[src/rtl/updown_event_counter.sv]
// Modulo up/down event counter: synchronised, edge-detected countup/countdown with clear, clamped load and wrap pulses.
// Define COUNT_DEBOUNCE_EN to insert a per-input debounce stage between synchroniser and edge detector.
module updown_event_counter #(
  parameter int WIDTH           = 4,
  parameter int MODULO          = 10,
  parameter int SYNC_STAGES     = 2,
  parameter int DEBOUNCE_CYCLES = 8
) (
  input  logic             clk,
  input  logic             rst,
  input  logic             countup,
  input  logic             countdown,
  input  logic             clr,
  input  logic             load,
  input  logic [WIDTH-1:0] load_val,
  output logic [WIDTH-1:0] count,
  output logic             wrap_up,
  output logic             wrap_down
);

  localparam logic [WIDTH-1:0] MAX = WIDTH'(MODULO - 1);

  if (SYNC_STAGES < 2 || MODULO < 2 || MODULO > 2**WIDTH || DEBOUNCE_CYCLES < 1) begin : g_param_check
    $error("updown_event_counter: illegal parameter combination");
  end

  logic [SYNC_STAGES-1:0] sync_up, sync_dn, fill;
  logic [1:0] raw, cur, prev, armed, step;

  // fill marks when the synchroniser outputs carry real post-reset samples
  always_ff @(posedge clk or negedge rst) begin
    if (!rst) begin
      sync_up <= '0;
      sync_dn <= '0;
      fill    <= '0;
    end else begin
      sync_up <= {sync_up[SYNC_STAGES-2:0], countup};
      sync_dn <= {sync_dn[SYNC_STAGES-2:0], countdown};
      fill    <= {fill[SYNC_STAGES-2:0], 1'b1};
    end
  end

  assign raw = {sync_dn[SYNC_STAGES-1], sync_up[SYNC_STAGES-1]};

`ifdef COUNT_DEBOUNCE_EN
  typedef enum logic {STABLE, COUNTING} db_state_t;
  localparam int CW = $clog2(DEBOUNCE_CYCLES + 1);

  db_state_t       state    [2];
  db_state_t       state_nx [2];
  logic [CW-1:0]   cnt      [2];
  logic [CW-1:0]   cnt_nx   [2];
  logic [1:0]      stable, stable_nx;

  always_ff @(posedge clk or negedge rst) begin
    if (!rst) begin
      for (int unsigned i = 0; i < 2; i++) begin
        state[i] <= STABLE;
        cnt[i]   <= '0;
      end
      stable <= '0;
    end else begin
      for (int unsigned i = 0; i < 2; i++) begin
        state[i] <= state_nx[i];
        cnt[i]   <= cnt_nx[i];
      end
      stable <= stable_nx;
    end
  end

  // the new level is taken on the DEBOUNCE_CYCLES-th consecutive differing cycle
  always_comb begin
    stable_nx = stable;
    for (int unsigned i = 0; i < 2; i++) begin
      state_nx[i] = state[i];
      cnt_nx[i]   = cnt[i];
      unique case (state[i])
        STABLE: begin
          if (raw[i] != stable[i]) begin
            if (cnt[i] == CW'(DEBOUNCE_CYCLES - 1)) begin
              stable_nx[i] = raw[i];
            end else begin
              cnt_nx[i]   = CW'(1);
              state_nx[i] = COUNTING;
            end
          end
        end
        COUNTING: begin
          if (raw[i] == stable[i]) begin
            cnt_nx[i]   = '0;
            state_nx[i] = STABLE;
          end else if (cnt[i] == CW'(DEBOUNCE_CYCLES - 1)) begin
            stable_nx[i] = raw[i];
            cnt_nx[i]    = '0;
            state_nx[i]  = STABLE;
          end else begin
            cnt_nx[i] = cnt[i] + CW'(1);
          end
        end
        default: begin
          cnt_nx[i]   = '0;
          state_nx[i] = STABLE;
        end
      endcase
    end
  end

  assign cur = stable;
`else
  assign cur = raw;
`endif

  // an edge is accepted only once a genuine low has been observed since reset
  always_ff @(posedge clk or negedge rst) begin
    if (!rst) begin
      prev  <= '0;
      armed <= '0;
    end else begin
      prev  <= cur;
      armed <= armed | (~raw & {2{fill[SYNC_STAGES-1]}});
    end
  end

  assign step = cur & ~prev & armed;

  always_ff @(posedge clk or negedge rst) begin
    if (!rst) begin
      count     <= '0;
      wrap_up   <= 1'b0;
      wrap_down <= 1'b0;
    end else begin
      wrap_up   <= 1'b0;
      wrap_down <= 1'b0;
      if (clr) begin
        count <= '0;
      end else if (load) begin
        count <= (load_val > MAX) ? MAX : load_val;
      end else if (step[0] && !step[1]) begin
        if (count == MAX) begin
          count   <= '0;
          wrap_up <= 1'b1;
        end else begin
          count <= count + WIDTH'(1);
        end
      end else if (step[1] && !step[0]) begin
        if (count == '0) begin
          count     <= MAX;
          wrap_down <= 1'b1;
        end else begin
          count <= count - WIDTH'(1);
        end
      end
    end
  end

endmodule
[config.mk]
export PLATFORM = ihp-sg13g2
export DESIGN_NAME = updown_event_counter
export DESIGN_NICKNAME = d
export VERILOG_FILES = /design/src/rtl/updown_event_counter.sv
export SDC_FILE = /design/constraint.sdc
export NUM_CORES = 1
export LEC_CHECK = 0
export BUFFER_PORTS_ARGS = -buffer_cell sg13g2_buf_2
export CAP_MARGIN = 20
export CORE_AREA = 20 20 83 86
export DETAILED_ROUTE_END_ITERATION = 16
export DIE_AREA = 0 0 103 106
export GPL_TIMING_DRIVEN = 0
export PLACE_DENSITY_LB_ADDON = 0.05
export SYNTH_ARGS = -nofsm -noshare
export SYNTH_HDL_FRONTEND = slang
export SYNTH_SLANG_ARGS = --single-unit
[constraint.sdc]
create_clock -name clk -period 2.27 [get_ports clk]
set_input_delay 0.454 -clock clk [delete_from_list [all_inputs] [get_ports clk]]
set_output_delay 0.454 -clock clk [all_outputs]
set_load 0.005 [all_outputs]
==> results of run 1 <==
## cells by family after synthesis
logic type	share of synthesized area [%]
DFF	56.8
AOI/OAI and AO/OA	13.8
buffers and inverters	3.42
and+or+nand+nor	18.7
muxes	2.63
other	0.526
xor gates and xnor gates	4.20
## worst max-delay path by stage
stage / startpoint / to / slack, ns / cells after the start
after global placement: sync_dn[1] / count[2] / 1.07 / 5
after global routing: sync_dn[1] / count[2] / 0.89 / 5
after floorplan: sync_dn[1] / count[2] / 1.27 / 5
after CTS: sync_dn[1] / count[2] / 1.02 / 5
after detailed placement: load / count[1] / 1.04 / 7
final: sync_dn[1] / count[2] / 1.05 / 5
## sequential cells by signal, summed over array words and instances (netlist names)
register,cells
sync_dn,2
armed,2
wrap_down,1
prev,2
wrap_up,1
count,4
sync_up,2
fill,2
## Yosys cell counts (all sizes together)
library cell	number
dfrbpq	16
a21oi	6
inv	6
nor2	6
a21o	4
a221oi	4
nand2b	4
nor3	3
nor4	3
o21ai	3
xnor2	3
mux2	2
nand3	2
nand3b	2
nor2b	2
and4	1
buf	1
nand2	1
nand4	1
tiehi	1
xor2	1
## critical path, stage by stage (launching register included)
cell,delay [ns]
dfrbpq_1,0.20
nand3b_1,0.20
xnor2_1,0.31
a21oi_1,0.13
a221oi_1,0.17
a21o_1,0.10
## per-layer routing
| metal | track usage, % | up-vias | part of all wire (%) |
|---|---|---|---|
| Metal4 | 0 | 0 | 0.63 |
| Metal5 | 0 | - | 0 |
| Metal2 | 6.94 | 267 | 49 |
| Metal1 | - | 318 | - |
| Metal3 | 5.60 | 2 | 50 |
## power by group through the flow
stage | Sequential (mW) | Combinational (mW) | Clock (mW)
6_report | 0.390 | 0.0627 | 0.101
5_1_grt | 0.391 | 0.0692 | 0.112
4_1_cts | 0.390 | 0.0626 | 0.105
3_5_place_dp | 0.395 | 0.0619 | 0
3_3_place_gp | 0.396 | 0.0580 | 0
2_1_floorplan | 0.395 | 0.0363 | 0
## area by class of cell
type | count | area (sq um)
Fill cell | 232 | 2180
Clock buffer | 5 | 45.4
Multi-Input combinational cell | 48 | 543
Tie cell | 1 | 7.26
Inverter | 6 | 32.7
Timing Repair Buffer | 20 | 172
Sequential cell | 16 | 784
Buffer | 1 | 14.5
==> results.md, run 1 <==
- PnR Total Power: 554 uW
- # nets final: 109
- Vias/cell: 6.05
- Depth of the most critical reg-to-reg path: 5
- Top post-synthesis cells by area: dfrbpq_1 57%, a221oi_1 4.2%, a21oi_1 3.9%
- Post-route cell area: 1600 sq um
- Pre-CTS setup slack: 1.04 ns
- Mapped cell area: 1380 sq um
- # H-tree levels: 2
- First-pass GRT wire length: 3510 microns
- Final hold violations: 0
- Setup violations, final: 0
- Vias: 587
- DR DRC count: 0
- Crit Path Category: register to register
- Syn nets: 82
- Hold Crit Class: register to register
- Die extent in x: 103 microns
- Critical Path AT: 1.28 ns
- Core box area: 3770 sq um
- Seq/Total Area, Yosys: 56.8%
- Area Overhead vs Synth: 15.8%
- Die area: 10,900 sq um
- PD cells: 346 nW/um^2
- Final HPWL DP: 1690 microns
- Placed cell count: 92
- Worst vdd ir: 1.13 mV
- Worst-path fanout max: 5
- Switching Fraction: 17.4%
- Cell taking the most area after synthesis: dfrbpq_1
- Drt first pass iters: 4
- WP data required: 2.34 ns
- Clock Latency Late Sink: 0.18 ns
- Sink Count: 16
- Post-synth top area share: 56.8%
- Synth Warn #: 1
- Final WS setup: 1.05 ns
- Starting Density: 36.6%
- Commonest non-fill, non-tap cell in the layout: buf_2
- Actual slew at the worst max-slew pin: 0.292 ns
- Die Height: 106 microns
- Unrepaired setup endpoints after global routing: no
- Hold Worst Slack: 0.194 ns
- CTS clk-pin slew, worst paths: 0.05 ns
- Clk pwr share: 18.2%
- Wire per inst: 23.0 microns
- Layout Cells excl Fill: 97
- Post-CTS Resized: 0
- Max clock buf depth: 2
- Antenna-violating nets left: 0
- Final slew viol count: 0
- Slew margin rel.: 88.4%
- Final Cycle Share: 53.6%
- Metal2 WL: 1100 microns
- Critical Path Sink Type: register
- Final WL: 2230 microns
- WHS Path Cells: 0
- Internal power: 457 uW
- Min cycle time layout: 1.22 ns
- Metal4 WL: 14 microns
- CTS tree: done
- Port bufs: 15
- Rows: 16
- Seq pwr share: 70.5%
- Max-Cap Viols: 0
- Syn avg cell area: 19.2 sq um
- Pins over their fanout limit: 0
- Synth cell types: 24
- I/O pin cnt: 16
- Total negative slack: 0 ns
- Reg2reg setup slack: 1.05 ns
- Routability congestion estimate: 0.478
- Type of origin of the critical path: register
- DR WL Metal3: 1110 microns
- Status: finished, final reports clean
- Post CTS Setup Buffer Count: 0
- Final core occ: 42.4%
- Psw: 96.4 uW
- Initial antenna violation count: 0
- Most frequent cells in the layout: 20 x buf_2, 16 x dfrbpq_1, 6 x inv_1, 6 x nor2_1, 6 x a21oi_1
- Number of global-route vias before repair: 624
- Hold endpoint: fill[1]
- Placed inst area: 1550 sq um
- First DRT Iteration DRCs: 38
- Post-Route Skew: 0.00322 ns
- Synthesized flop and latch total: 16
- CTS root buffer: buf_2
- Largest net degree at the start of global routing: 9
- Combinational power share: 11.3%
- RR Endpoint: count[2]
- Share of cells above drive strength 1: 24.7%
- Antenna Cells: 0
- Gr ovfl total: 0
- Fmax: 823 MHz
- Hold_buf cts: 0
- CTS Buf Count: 5
- LEAKAGE: 143 nW
- Tapcells: 0
- Syn Inst Count: 72
- Hold path start: fill[0]
- Total track usage: 3.09%
- R2R Path Start: sync_dn[1]
(Power assumes the default switching activity.)
==> run 2, diff against run 1 <==
--- a/config.mk
+++ b/config.mk
@@ -5,6 +5,7 @@
 export SDC_FILE = /design/constraint.sdc
 export NUM_CORES = 1
 export LEC_CHECK = 0
+export ABC_AREA = 1
 export BUFFER_PORTS_ARGS = -buffer_cell sg13g2_buf_2
 export CAP_MARGIN = 20
 export CORE_AREA = 20 20 83 86
==> constraint.sdc (replaced) <==
create_clock -name clk -period 1.16 [get_ports clk]
set_input_delay 0.232 -clock clk [delete_from_list [all_inputs] [get_ports clk]]
set_output_delay 0.232 -clock clk [all_outputs]
set_load 0.005 [all_outputs]
==> results.md, run 2 <==
- Status: finished, final reports clean
- Die Height: 106 microns
- DR WL Metal3: 1210 microns
- Final slew viol count: 0
- # H-tree levels: 2
- Largest net degree at the start of global routing: 9
- Vias: 624
- Worst vdd ir: 6.97 mV
- Critical Path AT: 1.01 ns
- Area Overhead vs Synth: 14.2%
- Tapcells: 0
- Max incr delay on CP: 0.21 ns
- Most frequent cells in the layout: 24 x nand2_1, 20 x buf_2, 16 x dfrbpq_1
- Final Cycle Share: 81.6%
- Antenna-violating nets left: 0
- Post-CTS Resized: 0
- Metal3 usage: 6.02%
- Most instantiated library cell after synthesis: nand2_1
- Gr ovfl total: 0
- Type of origin of the critical path: register
- Drt first pass iters: 4
- Commonest non-fill, non-tap cell in the layout: nand2_1
- Metal2 WL: 1060 microns
- Synthesized flop and latch total: 16
- PD cells: 697 nW/um^2
- Die area: 10,900 sq um
- GR Util Metal2: 7.36%
- Setup violations, final: 0
- Family with the most delay on the worst path: simple AND/OR/NAND/NOR gates
- Unrepaired setup endpoints after global routing: no
- Final hold violations: 0
- Worst-path fanout max: 8
- GR Metal4 Demand/Resource: 0%
- Synth Warn #: 1
- LEAKAGE: 142 nW
- Share of cells above drive strength 1: 21.2%
- Routability congestion estimate: 0.509
- Post CTS Setup Buffer Count: 0
- Layout Cells excl Fill: 113
- Most common flop cell mapped by yosys: dfrbpq_1
- CTS Buf Count: 5
- Final WL: 2280 microns
- Crit Path Category: register to register
- Top post-synthesis cells by area: dfrbpq_1 57%, nand2_1 13%, nand3_1 5.9%
- Syn Inst Count: 91
- Critical Path Sink Type: register
- Synth cell types: 17
- I/O pin cnt: 16
- Vias/cell: 5.52
- Worst path cell trace: nand2_1 > nor2_1 > nand2_2 > nand2_2 > nor2b_2 > nor3_1 > nand2_1 > nand2_1
- Starting Density: 36.5%
- Hold_buf cts: 0
- Largest register FFs: 4
- Cell taking the most area after synthesis: dfrbpq_1
- First-pass GRT wire length: 3770 microns
- Clock Latency Late Sink: 0.18 ns
- Fill cells: 244
- Mapped cell area: 1380 sq um
- CTS root buffer: buf_2
- # nets final: 125
- Post-synth top area share: 56.9%
- Placed cell count: 108
- Wire per inst: 20.2 microns
- First DRT Iteration DRCs: 11
- Buf+Inv Stages, Crit Path: 0
- Core box area: 3770 sq um
- Syn nets: 101
- CP dominant cell by count: nand2_1
- Rows: 16
- Slew margin rel.: 91.2%
- Total negative slack: 0 ns
- Post-Route Skew: 0.00423 ns
- DR DRC count: 0
- CP max stage cell: dfrbpq_1
- Max-Cap Viols: 0
- CTS tree: done
- Final HPWL DP: 1770 microns
- Hold Crit Class: input port to register
- Min cycle time layout: 0.946 ns
- Top cells by count, synth: 24 x nand2_1, 16 x dfrbpq_1, 12 x inv_1
- Die extent in x: 103 microns
- CTS clk-pin slew, worst paths: 0.05 ns
- Metal4 WL: 2 microns
- Fmax: 1060 MHz
- Antenna Cells: 0
- Total track usage: 3.30%
- Register name with the most flops: count
- Seq/Total Area, Yosys: 56.9%
- Sink Count: 16
- WP data required: 1.22 ns
- Syn avg cell area: 15.1 sq um
- Number of global-route vias before repair: 677
- Pins over their fanout limit: 0
- Initial antenna violation count: 0
- Max clock buf depth: 2
- GRT busiest layer: Metal2
- Port bufs: 15
- Actual slew at the worst max-slew pin: 0.220 ns
## run 2: area by class of cell
cell class	count	area, sq um	area share [%]
sequential	16	784	49.8
inverter	13	72.6	4.61
clock buffer	5	45.4	2.88
multi-input combinational	61	513	32.6
timing repair buffer	17	151	9.57
tie	1	7.26	0.461
## run 2: layer usage
layer   vias up  share of wire (%)
Metal3        2                 53
Metal4        0              0.088
Metal1      343                  -
Metal2      279                 47
Metal5        -                  0
## run 2: final timing paths
check | start | end | slack, ns | cells after the start
max | sync_up[1] | count[1] | 0.21 | 8
min | countup | sync_up[0] | 0.14 | 1
max reg2reg | sync_up[1] | count[1] | 0.21 | 8
min reg2reg | fill[0] | fill[1] | 0.20 | 0
max in group asynchronous | rst | fill[0] | 0.41 | 3
min in group asynchronous | rst | wrap_up | 0.23 | 1
## run 2: metrics by stage
stage / area [sq um] / setup slack (ns) / util (%) / hold WS, ns / power [mW]
2_1_floorplan: 1380 / 0.380 / - / 0.184 / 0.854
3_3_place_gp: 1510 / 0.158 / 40.1 / 0.184 / 0.906
3_5_place_dp: 1530 / 0.150 / 40.5 / 0.184 / 0.908
4_1_cts: 1570 / 0.199 / 41.7 / 0.129 / 1.11
5_1_grt: 1570 / 0.0565 / 41.7 / 0.115 / 1.15
6_report: 1570 / 0.214 / 41.7 / 0.138 / 1.10
## run 2: worst reg2reg max path: cells and delay by family, from the launching register on
kind	cells	stage delay, ns
DFF	1	0.21
and+or+nand+nor	8	0.63
## run 2: logic make-up (layout without fill, tap and decap cells)
| group | count (synthesis) | in the layout | share of synthesized area [%] |
|---|---|---|---|
| other cells | 1 | 1 | 0.527 |
| compound gates | 6 | 6 | 4.08 |
| simple gates | 55 | 55 | 33.2 |
| flops | 16 | 16 | 56.9 |
| buf+inv | 13 | 35 | 5.27 |
## run 2: where the power goes
group / switching (mW) / internal, mW
registers: 0.0189 / 0.759
logic: 0.0690 / 0.0505
clock network: 0.113 / 0.0851
total: 0.201 / 0.894
